## config.mk

```make
export PLATFORM = asap7
export DESIGN_NAME = arg_value_parser
export DESIGN_NICKNAME = d
export VERILOG_FILES = /design/src/rtl/arg_value_parser_pkg.sv /design/src/rtl/decimal_accumulator.sv /design/src/rtl/arg_value_parser.sv
export SDC_FILE = /design/constraint.sdc
export NUM_CORES = 1
export LEC_CHECK = 0
export BUFFER_PORTS_ARGS = -buffer_cell BUFx2_ASAP7_75t_R
export CAP_MARGIN = 5
export CORE_MARGIN = 1
export CORE_UTILIZATION = 50
export CORNER = BC
export CTS_CLUSTER_DIAMETER = 50
export CTS_CLUSTER_SIZE = 24
export DETAILED_ROUTE_END_ITERATION = 7
export PLACE_DENSITY_LB_ADDON = 0.08
export SYNTH_ARGS = -nofsm -noshare
export SYNTH_HDL_FRONTEND = slang
export SYNTH_SLANG_ARGS = --single-unit
```

## constraint.sdc

```tcl
# times in ps, capacitances in fF
create_clock -name clk -period 510 [get_ports clk]
set_clock_uncertainty 10 [all_clocks]
set_input_delay 102 -clock clk [delete_from_list [all_inputs] [get_ports clk]]
set_output_delay 102 -clock clk [all_outputs]
set_load 3 [all_outputs]
```

## src/rtl/arg_value_parser_pkg.sv

```systemverilog
// Character classes shared by the argument parser and its character reader.
// A class code is either one of the CHAR_* constants below or, for letters,
// the upper-case ASCII code of the letter itself, so a title letter can be
// compared directly against the class of the character just read.
package Char_PKG;

  typedef logic [7:0] Char_t;

  localparam Char_t CHAR_NEWLINE    = 8'h0A;
  localparam Char_t CHAR_WHITESPACE = 8'h20;
  localparam Char_t CHAR_MINUS      = 8'h2D;
  localparam Char_t CHAR_DOT        = 8'h2E;
  localparam Char_t CHAR_NUM        = 8'h30;
  localparam Char_t CHAR_OTHER      = 8'h3F;

  // A number ends cleanly on a blank or at the end of the line.
  function automatic logic is_terminator(input Char_t c);
    return (c == CHAR_WHITESPACE) || (c == CHAR_NEWLINE);
  endfunction

endpackage

```

## src/rtl/decimal_accumulator.sv

```systemverilog
// Multiply-by-ten-and-add datapath for the decimal parser.
// The result saturates at the largest positive value representable in a
// NUM_BITS-wide signed number, and ovf reports that saturation happened.
module decimal_accumulator #(
  parameter int NUM_BITS = 16
) (
  input  logic [NUM_BITS+3:0] mag,
  input  logic [3:0]          digit,
  input  logic                mul_only,
  output logic [NUM_BITS+3:0] next_mag,
  output logic                ovf
);

  localparam int ACC_W  = NUM_BITS + 4;
  localparam int WIDE_W = ACC_W + 4;

  localparam logic [ACC_W-1:0] MAX_MAG =
    {{(ACC_W - NUM_BITS + 1){1'b0}}, {(NUM_BITS - 1){1'b1}}};

  logic [WIDE_W-1:0] wide_mag;
  logic [WIDE_W-1:0] times_ten;
  logic [WIDE_W-1:0] addend;

  // mag*10 is built as mag*8 + mag*2 in a width that cannot wrap, then clamped.
  always_comb begin
    wide_mag  = {4'b0000, mag};
    times_ten = (wide_mag << 3) + (wide_mag << 1);
    addend    = {{(WIDE_W - 4){1'b0}}, (mul_only ? 4'd0 : digit)};
    ovf       = (times_ten + addend) > {4'b0000, MAX_MAG};
    next_mag  = ovf ? MAX_MAG : times_ten[ACC_W-1:0] + addend[ACC_W-1:0];
  end

endmodule

```

## src/rtl/arg_value_parser.sv

```systemverilog
// Searches a character stream for a titled argument such as "X-12.5" and
// converts the number that follows into a signed fixed-point value scaled
// by 10^FRAC_DIGITS. Characters are fetched one at a time from an external
// reader through a rdy/trigger/done handshake.
module arg_value_parser
  import Char_PKG::*;
#(
  parameter int NUM_BITS    = 16,
  parameter int FRAC_DIGITS = 2,
  parameter int ROUND_EN    = 1
) (
  input  logic                clk,
  input  logic                reset,
  input  logic                clk_en,
  input  logic                trigger,
  input  Char_t               arg_title,
  input  Char_t               char_type,
  input  logic [3:0]          char_val,
  input  logic                rd_rdy,
  input  logic                rd_done,
  input  logic                is_empty,
  output logic                rd_trigger,
  output logic                rdy,
  output logic                done,
  output logic [NUM_BITS-1:0] value,
  output logic                found,
  output logic                success,
  output logic                too_big,
  output logic                term_newline
);

  localparam int ACC_W = NUM_BITS + 4;
  localparam int FC_W  = (FRAC_DIGITS > 0) ? $clog2(FRAC_DIGITS + 1) : 1;

  localparam logic [ACC_W-1:0] MAX_MAG =
    {{(ACC_W - NUM_BITS + 1){1'b0}}, {(NUM_BITS - 1){1'b1}}};
  localparam logic [FC_W-1:0] FRAC_FULL = FC_W'(FRAC_DIGITS);

  // Each fetch phase occupies four consecutive codes so that the handshake
  // steps can advance with a simple increment.
  typedef enum logic [4:0] {
    S_IDLE,
    S_TITLE_WAIT_RDY, S_TITLE_TRIGGER, S_TITLE_WAIT_DONE, S_TITLE_CHECK,
    S_SIGN_WAIT_RDY,  S_SIGN_TRIGGER,  S_SIGN_WAIT_DONE,  S_SIGN_CHECK,
    S_INT_WAIT_RDY,   S_INT_TRIGGER,   S_INT_WAIT_DONE,   S_INT_CHECK,
    S_FRAC_WAIT_RDY,  S_FRAC_TRIGGER,  S_FRAC_WAIT_DONE,  S_FRAC_CHECK,
    S_EXTRA_WAIT_RDY, S_EXTRA_TRIGGER, S_EXTRA_WAIT_DONE, S_EXTRA_CHECK,
    S_SCALE,
    S_ROUND,
    S_FINISH,
    S_DONE
  } state_t;

  state_t           state;
  logic [ACC_W-1:0] mag;
  logic [FC_W-1:0]  frac_cnt;
  logic             neg;
  logic             round_up;

  logic [ACC_W-1:0] acc_next;
  logic             acc_ovf;
  logic             scaling;
  logic             char_is_digit;
  logic             char_is_term;
  logic             frac_complete;

  // SCALE appends an implied zero digit; every other use adds char_val.
  always_comb begin
    scaling       = (state == S_SCALE);
    char_is_digit = (char_type == CHAR_NUM);
    char_is_term  = is_terminator(char_type);
    frac_complete = (frac_cnt == FRAC_FULL);
  end

  decimal_accumulator #(
    .NUM_BITS (NUM_BITS)
  ) u_accumulator (
    .mag      (mag),
    .digit    (char_val),
    .mul_only (scaling),
    .next_mag (acc_next),
    .ovf      (acc_ovf)
  );

  // Parser FSM: drives the reader handshake, accumulates digits and holds results.
  always_ff @(posedge clk or posedge reset) begin
    if (reset) begin
      state        <= S_IDLE;
      mag          <= '0;
      frac_cnt     <= '0;
      neg          <= 1'b0;
      round_up     <= 1'b0;
      rd_trigger   <= 1'b0;
      rdy          <= 1'b1;
      done         <= 1'b1;
      value        <= '0;
      found        <= 1'b0;
      success      <= 1'b0;
      too_big      <= 1'b0;
      term_newline <= 1'b0;
    end else if (clk_en) begin
      case (state)
        S_IDLE: begin
          if (trigger) begin
            mag          <= '0;
            frac_cnt     <= '0;
            neg          <= 1'b0;
            round_up     <= 1'b0;
            value        <= '0;
            found        <= 1'b0;
            success      <= 1'b0;
            too_big      <= 1'b0;
            term_newline <= 1'b0;
            rdy          <= 1'b0;
            done         <= 1'b0;
            state        <= S_TITLE_WAIT_RDY;
          end
        end

        S_TITLE_WAIT_RDY, S_SIGN_WAIT_RDY, S_INT_WAIT_RDY,
        S_FRAC_WAIT_RDY, S_EXTRA_WAIT_RDY: begin
          if (rd_rdy && !is_empty) begin
            rd_trigger <= 1'b1;
            state      <= state_t'(state + 5'd1);
          end
        end

        S_TITLE_TRIGGER, S_SIGN_TRIGGER, S_INT_TRIGGER,
        S_FRAC_TRIGGER, S_EXTRA_TRIGGER: begin
          if (!rd_rdy) begin
            rd_trigger <= 1'b0;
            state      <= state_t'(state + 5'd1);
          end
        end

        S_TITLE_WAIT_DONE, S_SIGN_WAIT_DONE, S_INT_WAIT_DONE,
        S_FRAC_WAIT_DONE, S_EXTRA_WAIT_DONE: begin
          if (rd_done) begin
            state <= state_t'(state + 5'd1);
          end
        end

        S_TITLE_CHECK: begin
          if (char_type == arg_title) begin
            found <= 1'b1;
            state <= S_SIGN_WAIT_RDY;
          end else if (char_type == CHAR_NEWLINE) begin
            term_newline <= 1'b1;
            done         <= 1'b1;
            state        <= S_DONE;
          end else begin
            state <= S_TITLE_WAIT_RDY;
          end
        end

        S_SIGN_CHECK: begin
          if (char_type == CHAR_WHITESPACE) begin
            state <= S_SIGN_WAIT_RDY;
          end else if (char_type == CHAR_MINUS) begin
            neg   <= 1'b1;
            state <= S_INT_WAIT_RDY;
          end else if (char_type == CHAR_DOT) begin
            state <= S_FRAC_WAIT_RDY;
          end else if (char_is_digit) begin
            mag <= acc_next;
            if (acc_ovf) too_big <= 1'b1;
            state <= S_INT_WAIT_RDY;
          end else begin
            if (char_type == CHAR_NEWLINE) term_newline <= 1'b1;
            done  <= 1'b1;
            state <= S_DONE;
          end
        end

        S_INT_CHECK: begin
          if (char_is_digit) begin
            mag <= acc_next;
            if (acc_ovf) too_big <= 1'b1;
            state <= S_INT_WAIT_RDY;
          end else if (char_type == CHAR_DOT) begin
            state <= S_FRAC_WAIT_RDY;
          end else if (char_is_term) begin
            if (char_type == CHAR_NEWLINE) term_newline <= 1'b1;
            state <= frac_complete ? S_ROUND : S_SCALE;
          end else begin
            done  <= 1'b1;
            state <= S_DONE;
          end
        end

        S_FRAC_CHECK: begin
          if (char_is_digit && !frac_complete) begin
            mag      <= acc_next;
            frac_cnt <= frac_cnt + FC_W'(1);
            if (acc_ovf) too_big <= 1'b1;
            state <= S_FRAC_WAIT_RDY;
          end else if (char_is_digit) begin
            round_up <= (ROUND_EN != 0) && (char_val >= 4'd5);
            state    <= S_EXTRA_WAIT_RDY;
          end else if (char_is_term) begin
            if (char_type == CHAR_NEWLINE) term_newline <= 1'b1;
            state <= frac_complete ? S_ROUND : S_SCALE;
          end else begin
            done  <= 1'b1;
            state <= S_DONE;
          end
        end

        S_EXTRA_CHECK: begin
          if (char_is_digit) begin
            state <= S_EXTRA_WAIT_RDY;
          end else if (char_is_term) begin
            if (char_type == CHAR_NEWLINE) term_newline <= 1'b1;
            state <= frac_complete ? S_ROUND : S_SCALE;
          end else begin
            done  <= 1'b1;
            state <= S_DONE;
          end
        end

        S_SCALE: begin
          mag      <= acc_next;
          frac_cnt <= frac_cnt + FC_W'(1);
          if (acc_ovf) too_big <= 1'b1;
          if ((frac_cnt + FC_W'(1)) == FRAC_FULL) begin
            state <= S_ROUND;
          end
        end

        S_ROUND: begin
          if (round_up) begin
            if (mag >= MAX_MAG) begin
              mag     <= MAX_MAG;
              too_big <= 1'b1;
            end else begin
              mag <= mag + ACC_W'(1);
            end
          end
          state <= S_FINISH;
        end

        S_FINISH: begin
          value   <= neg ? (~mag[NUM_BITS-1:0] + NUM_BITS'(1)) : mag[NUM_BITS-1:0];
          success <= 1'b1;
          done    <= 1'b1;
          state   <= S_DONE;
        end

        S_DONE: begin
          rdy   <= 1'b1;
          state <= S_IDLE;
        end

        default: begin
          rd_trigger <= 1'b0;
          rdy        <= 1'b1;
          done       <= 1'b1;
          state      <= S_IDLE;
        end
      endcase
    end
  end

endmodule

```

==> results by stage, run 1 <==
Run status:
- The flow ran to the end, and the final reports show no timing, DRC or antenna violations.

STA:
- Static timing analysis puts the maximum clock frequency at 2.26 GHz.
- The number of max-slew violations in the final report was 0.
- The worst slew margin relative to its limit is 0.433.
- Setup violations remaining at the end of the flow were counted as 0.
- The transition at the pin with the smallest max-transition slack is 181 ps.
- The routed design could run at a clock period as short as 443 ps.
- The portion of the clock cycle consumed by the worst path in the final layout is 0.869.
- Adding up every negative setup slack in the final design gives 0 ps.
- The number of hold violations in the final report is 0.
- The final-layout worst hold slack is 28.7 ps.
- Setup repair after global routing left no endpoint under its margin.

Synthesis:
- For this run, the number of Yosys warnings is 1.
- After technology mapping, the gate count stands at 616.
- The sequential cell area fraction in the yosys report is 0.235.
- After synthesis the netlist holds a flip-flop and latch count of 47.
- The post-synthesis cell type count is 42.
- The mapped netlist covers 75.8 um^2.
- Of all flip-flops after synthesis, the portion carrying an async set or reset was 1.00.
- After synthesis, the cell types taking the most area are DFFASRHQNx1_ASAP7_75t_R 23%, XNOR2x2_ASAP7_75t_R 8.5%, AO21x1_ASAP7_75t_R 6.1%.
- The largest area contributor in the netlist is DFFASRHQNx1_ASAP7_75t_R.
- The leading register cell type out of synthesis is DFFASRHQNx1_ASAP7_75t_R.
- The share of the synthesized area in the top cell type is 0.235.
- Each instance of the synthesized netlist takes up on average 0.123 um^2.

Cells and area:
- In the final layout, the share of cells above drive strength 1 is 0.326.
- The number of inserted filler cells in the final layout is 847.
- The total inserted antenna cells is 0.
- In the final design database the tool counted 709 nets.
- Compared with the post-synthesis result, the final layout area differs by 7.42%.
- The final standard cell area without fillers is 81.5 um^2.
- The core occupancy in the finished layout is 0.547.

Clock tree:
- Clock-pin slew was measured on the worst setup and hold paths at 22 ps.
- The tree built by TritonCTS fans out to 47 sinks.
- The clock latency of the later-clocked register in the worst-skew pair is 46 ps.
- The clock tree from TritonCTS is built.
- The H-tree was split into 2 levels.
- The post-cts resize count is 0.
- After clock tree synthesis, the setup repair step added 0 buffers.
- The clock tree root buffer cell is BUFx4_ASAP7_75t_R.
- The clock tree buffer depth is 2.
- The number of hold buffers added after CTS was 0.
- Buffers inserted during clock tree synthesis total 5.

Die:
- The boundary pin count is 50.
- The effective utilization at floorplan is 0.509.
- The die footprint is 205 um^2.
- In this run the horizontal extent of the chip is 14.3 um.
- The die span in y is 14.3 um.
- The cell row count is 45.
- After floorplanning, the core was sized to cover 149 um^2.

Route:
- Once detail routing completed, the nets flagged for antenna violations numbered 0.
- The total via count in the routed design is 6024.
- The pre-antenna-repair detailed-routing pass consisted of 2 iterations.
- For this block, the initial DRC count from the detailed router was 113.
- The routed wirelength normalized by instance count is 2.21 um.
- The sum of M4 wire segment lengths after detailed routing is 149 um.
- The routed length on M2 is 698 um.
- In the detailed route, the total length drawn on M3 is 820 um.
- The count of unresolved DRC violations after routing is 0.
- The total wirelength of the detailed-routed design is 1710 um.
- The via-per-instance ratio is 7.81.

Worst setup path:
- The startpoint-to-endpoint class of the critical path is reg -> reg.
- The worst setup path is captured at a register.
- The reg-to-reg startpoint is mag[3].
- The critical path capture point is mag[1].
- The cell depth of the worst flop-to-flop path is 11.
- The worst register-to-register path ends at mag[1].
- Data on the critical path arrives at its endpoint at 467 ps.
- Along the worst path, the maximum fanout reaches 16.
- The startpoint of the worst setup timing path is mag[3].
- The register-to-register setup slack is 67 ps.
- At the worst endpoint, the required time is 534 ps.
- STA classifies the critical path startpoint as a register.

Global route:
- For this run, global-route usage on M4 was measured as 0.0184.
- For this run, the total global-route usage over all layers was measured as 0.0994.
- The total overflow left after global routing is 0.
- For this run, global-route usage on M2 was measured as 0.248.
- Entering global routing, the biggest net connects 28 pins.
- The number of global-route vias before repair is 5416.
- For this run, global-route usage on M3 was measured as 0.194.
- The layer flagged by global routing as most heavily used is M2.
- The wire length of the first global-routing pass is 2690 um.

Pwr:
- The maximum ir drop on the vdd rail is 2750 uV.
- The leakage component of the power is 47.6 nW.
- The design draws 0.00108 W.
- The power density normalized to cell area is 13200 mW/mm^2.

Min path:
- The worst hold path belongs to the class reg -> reg.

Placed design:
- The half-perimeter wire length after detailed placement is 1270 um.
- The total of buffers placed on input and output ports is 49.
- After detailed placement, the total cell area comes to 80.6 um^2.
- The final weighted congestion of routability-driven global placement is 0.582.

Run:
- The number of max-cap violations is 0.
-- cell usage after synthesis, types with 2 or more instances --
| cell type | n |
|---|---|
| AO211x2_ASAP7_75t_R | 3 |
| AOI211x1_ASAP7_75t_R | 3 |
| BUFx2_ASAP7_75t_R | 29 |
| INVx1_ASAP7_75t_R | 64 |
| MAJx2_ASAP7_75t_R | 6 |
| OAI21x1_ASAP7_75t_R | 17 |
| AND3x1_ASAP7_75t_R | 27 |
| OR5x1_ASAP7_75t_R | 5 |
| AO32x1_ASAP7_75t_R | 7 |
| OAI22x1_ASAP7_75t_R | 17 |
| OA211x2_ASAP7_75t_R | 13 |
| NOR3x1_ASAP7_75t_R | 2 |
| AO221x1_ASAP7_75t_R | 10 |
| OR3x1_ASAP7_75t_R | 33 |
| AOI22x1_ASAP7_75t_R | 4 |
| OR2x2_ASAP7_75t_R | 22 |
| AO21x1_ASAP7_75t_R | 53 |
| AND4x1_ASAP7_75t_R | 18 |
| DFFASRHQNx1_ASAP7_75t_R | 47 |
| XNOR2x2_ASAP7_75t_R | 40 |
| XOR2x2_ASAP7_75t_R | 11 |
| AO22x1_ASAP7_75t_R | 3 |
| FAx1_ASAP7_75t_R | 2 |
| NOR2x1_ASAP7_75t_R | 28 |
| AOI221x1_ASAP7_75t_R | 3 |
| OA21x2_ASAP7_75t_R | 36 |
| OA31x2_ASAP7_75t_R | 2 |
| BUFx6f_ASAP7_75t_R | 9 |
| XNOR2x1_ASAP7_75t_R | 4 |
| AND2x2_ASAP7_75t_R | 23 |
| AOI21x1_ASAP7_75t_R | 13 |
| OR4x1_ASAP7_75t_R | 21 |
| BUFx3_ASAP7_75t_R | 3 |
| NAND2x1_ASAP7_75t_R | 30 |
-- power breakdown --
group          switching [W]  leakage (nW)  internal [W]
registers           0.000107          5.20      0.000195
clock network      0.0000515         0.680     0.0000354
logic               0.000352          41.7      0.000337
total               0.000510          47.6      0.000568
-- worst max-delay path, stage by stage, from the launching register on --
cell and delay (ps):
DFFASRHQNx1_ASAP7_75t_R 76, INVx1_ASAP7_75t_R 28, FAx1_ASAP7_75t_R 45, XNOR2x1_ASAP7_75t_R 23, XNOR2x2_ASAP7_75t_R 29, OR2x2_ASAP7_75t_R 18, OR4x1_ASAP7_75t_R 35, OR5x1_ASAP7_75t_R 39
OR3x1_ASAP7_75t_R 29, OA21x2_ASAP7_75t_R 37, OA21x2_ASAP7_75t_R 40, AOI22x1_ASAP7_75t_R 16
-- placed cells by master, fill, tap and decap left out, types with 17 or more instances in the layout --
cell / count
AND2x2_ASAP7_75t_R: 23
NOR2x1_ASAP7_75t_R: 28
OAI22x1_ASAP7_75t_R: 17
INVx1_ASAP7_75t_R: 64
AND4x1_ASAP7_75t_R: 18
XNOR2x2_ASAP7_75t_R: 40
DFFASRHQNx1_ASAP7_75t_R: 47
AND3x1_ASAP7_75t_R: 27
OA21x2_ASAP7_75t_R: 36
BUFx2_ASAP7_75t_R: 49
TIEHIx1_ASAP7_75t_R: 47
OR4x1_ASAP7_75t_R: 21
AO21x1_ASAP7_75t_R: 53
OR2x2_ASAP7_75t_R: 22
OAI21x1_ASAP7_75t_R: 17
OR3x1_ASAP7_75t_R: 33
NAND2x1_ASAP7_75t_R: 30
-- flip-flops by register name (all words and copies together) (netlist names) --
| signal | flops |
|---|---|
| round_up | 1 |
| term_newline | 1 |
| rdy | 1 |
| found | 1 |
| done | 1 |
| state | 5 |
| too_big | 1 |
| mag | 15 |
| frac_cnt | 2 |
| rd_trigger | 1 |
| success | 1 |
| neg | 1 |
| value | 16 |
-- worst min path at each step --
stage	start	endpoint	slack, ps	depth (start not counted)
6_report	success	success	29	1
5_1_grt	value[2]	value[2]	30	1
4_1_cts	success	success	29	1
3_5_place_dp	success	success	29	1
3_3_place_gp	success	success	28	1
2_1_floorplan	success	success	27	1
-- cell type report --
class,instances,area (um^2),share of cell area
inverters,65,2.86,0.0351
repair buffers,53,3.92,0.0481
well taps,90,2.62,0.0322
clock buffers,6,0.685,0.00841
flip-flops and latches,47,17.8,0.219
multi-input cells,461,51.3,0.630
tie cells,47,2.06,0.0252
clock inverters,2,0.190,0.00233
-- metrics by stage --
step	setup WS, ps	cells
after floorplan	114	662
after global placement	75.1	763
after detailed placement	72.0	763
after CTS	70.2	771
after global routing	52.1	771
final	66.9	771
-- layer usage --
| metal | share of wire | vias to the layer above |
|---|---|---|
| M1 | - | 2249 |
| M6 | 0 | 0 |
| M7 | 0 | - |
| M3 | 0.48 | 354 |
| M4 | 0.087 | 32 |
| M5 | 0.021 | 0 |
| M2 | 0.41 | 3389 |
-- cell families after synthesis --
family          count (synthesis)  share of synthesized area
fa+ha+maj                       8                     0.0158
flops                          47                      0.235
simple gates                  211                      0.255
xor+xnor                       55                      0.117
buf+inv                       107                     0.0879
other cells                     1                   0.000577
compound gates                187                      0.288
(Power assumes the default switching activity.)
==> run 2, diff against run 1 <==
Settings changed: BUFFER_PORTS_ARGS -buffer_cell BUFx2_ASAP7_75t_R to -buffer_cell BUFx3_ASAP7_75t_R, PLACE_DENSITY from default to 0.73, PLACE_DENSITY_LB_ADDON 0.08 to default.
==> results by stage, run 2 (synthesis gave the netlist of run 1 again) <==
Die:
- The effective utilization at floorplan is 0.509.
- 50 I/O pins were placed.
- The die footprint is 205 um^2.
- The cell row count is 45.
- The die width is 14.3 um.
- The floorplan core area is 149 um^2.
- From bottom edge to top edge, the die measures 14.3 um.

STA:
- The minimum period implied by the final worst setup slack is 444 ps.
- Across all hold checks on the routed design, the worst slack comes to 29.2 ps.
- The final-layout setup total negative slack is 0 ps.
- Setup repair after global routing left no endpoint under its margin.
- The number of max-slew violations in the final report came to 0.
- The worst path meets setup with 66.2 ps of slack.
- The portion of the clock cycle consumed by the worst path in the final layout is 0.870.
- Based on the critical path, the design can be clocked at up to 2.25 GHz.
- The worst slew margin relative to its limit is 0.598.
- The number of hold violations in the final report is 0.
- The transition at the pin with the smallest max-transition slack is 129 ps.
- Setup violations remaining at the end of the flow were counted as 0.

Global route:
- For this run, the total global-route usage over all layers was measured as 0.0957.
- The largest net degree at the start of global routing is 33.
- In the global route stage, M3 resource usage came out at 0.211.
- The wire length of the first global-routing pass is 2640 um.
- The M2 track utilization from global routing is 0.213.
- The M4 routing resource usage after global routing is 0.0199.
- The peak-usage layer in the global routing report is M2.
- The total overflow left after global routing is 0.
- The number of global-route vias before repair came to 5518.

Placed design:
- The total of buffers placed on input and output ports is 49.
- Prior to clock tree synthesis, the placed netlist has a worst setup slack of 72.1 ps.
- The half-perimeter wire length after detailed placement is 1240 um.
- The final weighted congestion of routability-driven global placement is 0.599.
- The cell total after placement is 765.

Worst setup path:
- The worst path required time is 531 ps.
- The endpoint type of the worst setup path is a register.
- The critical path's most frequent cell is OA21x2_ASAP7_75t_R.
- The highest net fanout along the worst path is 16.
- The kind of cell with the highest combined delay along the critical path is simple AND/OR/NAND/NOR gates.
- The startpoint identified for the worst register-to-register timing path is mag[3].
- The delay of the slowest cell on the worst path is 77 ps.
- The startpoint-to-endpoint class of the critical path is reg -> reg.
- Traced cell by cell, the critical path runs through INVx1 > FAx1 > XNOR2x1 > XNOR2x2 > OR2x2 > OR4x1 > OR5x1 > OR3x1 > OA21x2 > OA21x2 > AOI22x1.
- The endpoint of the worst-slack reg-to-reg timing path is mag[7].
- The register-to-register setup slack is 66 ps.
- At the worst endpoint, the arrival time is 465 ps.
- The number of buffers and inverters on the critical path is 1.
- The cell depth of the worst flop-to-flop path is 11.
- The sort of element at the start of the critical path is a register.
- The slowest stage of the critical path belongs to the cell DFFASRHQNx1_ASAP7_75t_R.

Cells and area:
- The total inserted antenna cells is 0.
- The final net count is 711.
- In the final layout, the share of cells above drive strength 1 is 0.328.
- The most common library cell in the layout ignoring fill and taps is INVx1_ASAP7_75t_R.
- After the flow finishes, the layout carries non-filler instances totaling 773.
- The library cells used most frequently in the layout, excluding fill and tap cells, are 64 x INVx1_ASAP7_75t_R, 55 x BUFx3_ASAP7_75t_R, 53 x AO21x1_ASAP7_75t_R.
- The flip-flop count of the largest register, all copies and words added is 16.
- The synthesis-to-finish area growth is 8.75%.
- In the final layout, the registers with the most flip-flops are value: 16 flops, mag: 15 flops, state: 5 flops.
- Ranked by flip-flop count, first place goes to value.

Route:
- The total wirelength of the detailed-routed design is 1620 um.
- In the routed design, unresolved DRC markers number 0.
- For this block, the via count after detailed routing is 5952.
- The number of routed nets with antenna violations is 0.
- The routed wirelength normalized by instance count is 2.10 um.
- The via-per-instance ratio is 7.70.
- After the first detailed-routing iteration, the DRC count stood at 135.
- The number of iterations in the first detailed-routing pass is 6.

Clock tree:
- The number of buffers added to fix hold violations after cts is 0.
- The clock buffer count from CTS is 5.
- The clock tree buffer depth is 2.
- The total number of clock tree sinks is 47.
- In this run, post-CTS repair resized a total of 0 instances.
- Clock-pin slew was measured on the worst setup and hold paths at 23 ps.
- The H-tree was split into 2 levels.
- Buffers added to address setup during post-CTS repair amount to 0.
- The clock reaches the later pin of the worst-skew pair after 45 ps.
- The clock tree from TritonCTS is built.
- In this run the clock root is driven by a BUFx4_ASAP7_75t_R.

Pwr:
- The leakage component of the power is 48.9 nW.
- Dividing total power by cell area gives a power density of 13200 mW/mm^2.
- The maximum ir drop on the vdd rail is 3140 uV.

Min path:
- The endpoint with the worst hold slack is value[13].
- The tightest min-delay check is of the reg -> reg type.
- The hold path startpoint is value[13].
- Counting instances, the worst hold path has a depth of 1.

Run:
- Across the run, the number of max-cap violations was 0.

Run status:
- The flow ran to the end, and the final reports show no timing, DRC or antenna violations.
## run 2: changes by cell type in the layout (fill, tap and decap cells not counted), sizes merged
cell / delta
CKINVDC: +1
BUF: +1
## run 2: worst max path at each step
stage / from / endpoint / slack (ps) / cells after the start
2_1_floorplan: mag[0] / mag[7] / 114 / 14
3_3_place_gp: mag[3] / mag[7] / 77 / 11
3_5_place_dp: mag[3] / mag[7] / 72 / 11
4_1_cts: mag[3] / mag[7] / 69 / 11
5_1_grt: mag[3] / mag[7] / 53 / 11
6_report: mag[3] / mag[7] / 66 / 11
## run 2: cell type report
type / count / area [um^2]
Timing Repair Buffer: 55 / 4.81
Tie cell: 47 / 2.06
Sequential cell: 47 / 17.8
Inverter: 65 / 2.86
Clock inverter: 3 / 0.481
Tap cell: 90 / 2.62
Multi-Input combinational cell: 461 / 51.3
Clock buffer: 5 / 0.510
Fill cell: 784 / 66.5
## run 2: metrics by stage
stage / util / area [um^2] / total power [W]
after floorplan: - / 77.9 / 0.000921
after global placement: 0.547 / 81.5 / 0.000994
after detailed placement: 0.547 / 81.5 / 0.00100
after CTS: 0.554 / 82.5 / 0.00108
after global routing: 0.554 / 82.5 / 0.00112
final: 0.554 / 82.5 / 0.00109
## run 2: layer usage
metal / vias to the layer above / wire length [um]
M1: 2254 / -
M4: 46 / 130
M6: 0 / 0
M7: - / 0
M5: 0 / 29
M3: 365 / 875
M2: 3287 / 587
## run 2: power by group
group	switching [W]	total [W]	internal, W
combinational	0.000358	0.000708	0.000351
sequential	0.000102	0.000297	0.000195
clock	0.0000527	0.0000807	0.0000280
total	0.000512	0.00109	0.000574
==> run 3, diff against run 2 <==
Settings changed: CELL_PAD_IN_SITES_DETAIL_PLACEMENT from default to 1, CELL_PAD_IN_SITES_GLOBAL_PLACEMENT from default to 1, CORE_UTILIZATION 50 to 48, PLACE_DENSITY 0.73 to 0.86, RECOVER_POWER from default to 25.
==> results by stage, run 3 (synthesis gave the netlist of run 1 again) <==
Die:
- The die width is 14.6 um.
- The floorplan core area is 156 um^2.
- The die footprint is 212 um^2.
- The die is 14.6 um tall.
- The boundary pin count is 50.
- The cell row count is 46.
- The effective utilization at floorplan is 0.487.

Pwr:
- IR analysis of the VDD net gives a maximum drop of 2650 uV.
- The power density normalized to cell area is 13200 mW/mm^2.
- The leakage component of the power is 48.9 nW.

Worst setup path:
- The worst path required time is 532 ps.
- The endpoint type of the worst setup path is a register.
- The cell depth of the worst flop-to-flop path is 11.
- The startpoint identified for the worst register-to-register timing path is mag[2].
- The slowest cell on the critical path is DFFASRHQNx1_ASAP7_75t_R.
- For this run, the slowest stage of the critical path takes 78 ps.
- The highest net fanout along the worst path is 16.
- The startpoint-to-endpoint class of the critical path is reg -> reg.
- The critical path buffer and inverter count is 0.
- The register-to-register setup slack is 76 ps.
- STA classifies the critical path startpoint as a register.
- In this design, the largest share of critical-path delay is due to simple AND/OR/NAND/NOR gates.
- Walking the worst path, the cells encountered are NOR2x1 > FAx1 > XNOR2x1 > XNOR2x2 > OR2x2 > OR4x1 > OR5x1 > OR3x1 > OA21x2 > OA21x2 > AOI22x1.
- In this design, the critical path's most frequently occurring cell is OA21x2_ASAP7_75t_R.
- The critical path arrival is 456 ps.
- The endpoint of the worst-slack reg-to-reg timing path is mag[7].

Placed design:
- Detailed placement ended at an HPWL of 1380 um.
- Routability-driven placement finished with a final weighted congestion of 0.580.
- The total of buffers placed on input and output ports is 49.

STA:
- The portion of the clock cycle consumed by the worst path in the final layout is 0.851.
- The final-layout setup total negative slack is 0 ps.
- The clock period could shrink to 434 ps.
- The maximum clock rate is 2.30 GHz.
- The number of hold violations in the final report is 0.
- The final count of negative-setup-slack endpoints is 0.
- The final-layout worst hold slack is 28.9 ps.
- For the pin with the worst max-slew slack, the measured transition is 149 ps.
- Setup repair after global routing left no endpoint under its margin.
- The number of max-slew violations in the final report was 0.
- Headroom to the max-slew limit came out at 0.534.

Clock tree:
- The clock tree from TritonCTS is built.
- The clock tree buffer depth is 2.
- The root buffer cell chosen for the clock tree is BUFx4_ASAP7_75t_R.
- The number of gates resized after CTS was 0.
- Counting the buffers created by CTS gives 5.
- The number of buffers added to fix hold violations after cts is 0.
- The later pin in the worst-skew pair is clocked with a latency of 47 ps.
- Once the clock tree was built, the setup fixing pass inserted 0 buffers.
- The total number of clock tree sinks is 47.
- The CTS H-tree depth is 2.
- Clock-pin slew was measured on the worst setup and hold paths at 23 ps.

Route:
- The routed design has 1770 um of wire.
- The detail route stage leaves a number of antenna-violating nets equal to 0.
- The sum of M4 wire segment lengths after detailed routing is 121 um.
- The routed layout has 6052 vias.
- Dividing the detail-routed wire length by the instance count gives 2.29 um.
- The amount of wire on M3 after detailed routing is 966 um.
- The routed length on M2 is 634 um.
- For this run, the detailed router's first-pass iteration total came to 4.
- The DRC marker count from the first detailed-route iteration is 148.
- The via-per-instance ratio is 7.81.
- The count of unresolved DRC violations after routing is 0.

Cells and area:
- Of the cells placed in the final design, the portion with a size suffix greater than 1 is 0.328.
- The library cells used most frequently in the layout, excluding fill and tap cells, are 64 x INVx1_ASAP7_75t_R, 53 x AO21x1_ASAP7_75t_R, 53 x BUFx3_ASAP7_75t_R.
- The register with the most flip-flops in the layout has 16 of them.
- The register with the most flip-flops in the final layout is value.
- The number of antenna diodes in the final layout is 0.
- The library cell used most frequently in the layout, excluding fill and tap cells, is INVx1_ASAP7_75t_R.
- The synthesis-to-finish area growth is 8.79%.
- In the final layout, the registers with the most flip-flops are value: 16 flops, mag: 15 flops, state: 5 flops.
- For this run, the post-layout net count is 711.

Run:
- Across the run, the number of max-cap violations was 0.

Min path:
- The class of the worst hold path is reg -> reg.
- In this run the most critical hold path is launched from value[10].
- The worst hold path depth is 1.
- The path with the worst hold slack has its endpoint at value[10].

Global route:
- The wire length of the first global-routing pass is 2830 um.
- The final global-route overflow total is 0.
- In the global route stage, overall resource usage came out at 0.102.
- Entering global routing, the biggest net connects 27 pins.
- The number of global-route vias before repair is 5794.

Run status:
- The flow ran to the end, and the final reports show no timing, DRC or antenna violations.
-- run 3: changes by cell type in the layout (fill, tap and decap cells not counted) --
cell / before / now
BUFx3_ASAP7_75t_R: 55 / 53
BUFx2_ASAP7_75t_R: 0 / 2
-- run 3: per-stage QoR --
step / power [W] / worst slack [ps] / util / instance area, um^2 / cells
after floorplan: 0.000921 / 114 / - / 77.9 / 662
after global placement: 0.000995 / 89.9 / 0.524 / 81.5 / 767
after detailed placement: 0.00101 / 83.6 / 0.524 / 81.5 / 767
after CTS: 0.00109 / 79.7 / 0.530 / 82.5 / 775
after global routing: 0.00113 / 66.5 / 0.530 / 82.5 / 775
final: 0.00109 / 75.9 / 0.530 / 82.5 / 775
-- run 3: power by group --
part           switching [W]  total (W)  internal [W]
logic               0.000360   0.000710      0.000350
clock network      0.0000546  0.0000827     0.0000281
registers           0.000105   0.000300      0.000195
total               0.000520    0.00109      0.000573
-- run 3: layout make-up --
| cell class | instances | area (um^2) |
|---|---|---|
| tap | 92 | 2.68 |
| timing repair buffer | 55 | 4.78 |
| tie | 47 | 2.06 |
| clock buffer | 5 | 0.510 |
| clock inverter | 3 | 0.481 |
| multi-input combinational | 461 | 51.3 |
| sequential | 47 | 17.8 |
| fill | 1141 | 73.1 |
| inverter | 65 | 2.86 |
-- run 3: worst max path at each step --
| stage | from | to | slack, ps | depth (start not counted) |
|---|---|---|---|---|
| 6_report | mag[2] | mag[7] | 76 | 11 |
| 5_1_grt | mag[2] | mag[7] | 67 | 11 |
| 4_1_cts | mag[2] | mag[7] | 80 | 11 |
| 3_5_place_dp | mag[2] | mag[7] | 84 | 11 |
| 3_3_place_gp | mag[2] | mag[7] | 90 | 11 |
| 2_1_floorplan | mag[0] | mag[7] | 114 | 14 |
-- run 3: worst register-to-register path, delay by kind of cell, from the launching register on --
kind                     cells  stage delay, ps
XOR/XNOR                     2              53
AO/OA/AOI/OAI                3              99
adder cells (fa/ha/maj)      1              39
AND/OR/NAND/NOR              5             142
flip-flops                   1              78
-- run 3: per-layer routing --
metal	part of all wire	up-vias	track usage
M3	0.55	290	0.228
M1	-	2253	-
M5	0.027	0	0.0277
M7	0	-	0
M4	0.068	43	0.0204
M6	0	0	0
M2	0.36	3466	0.215
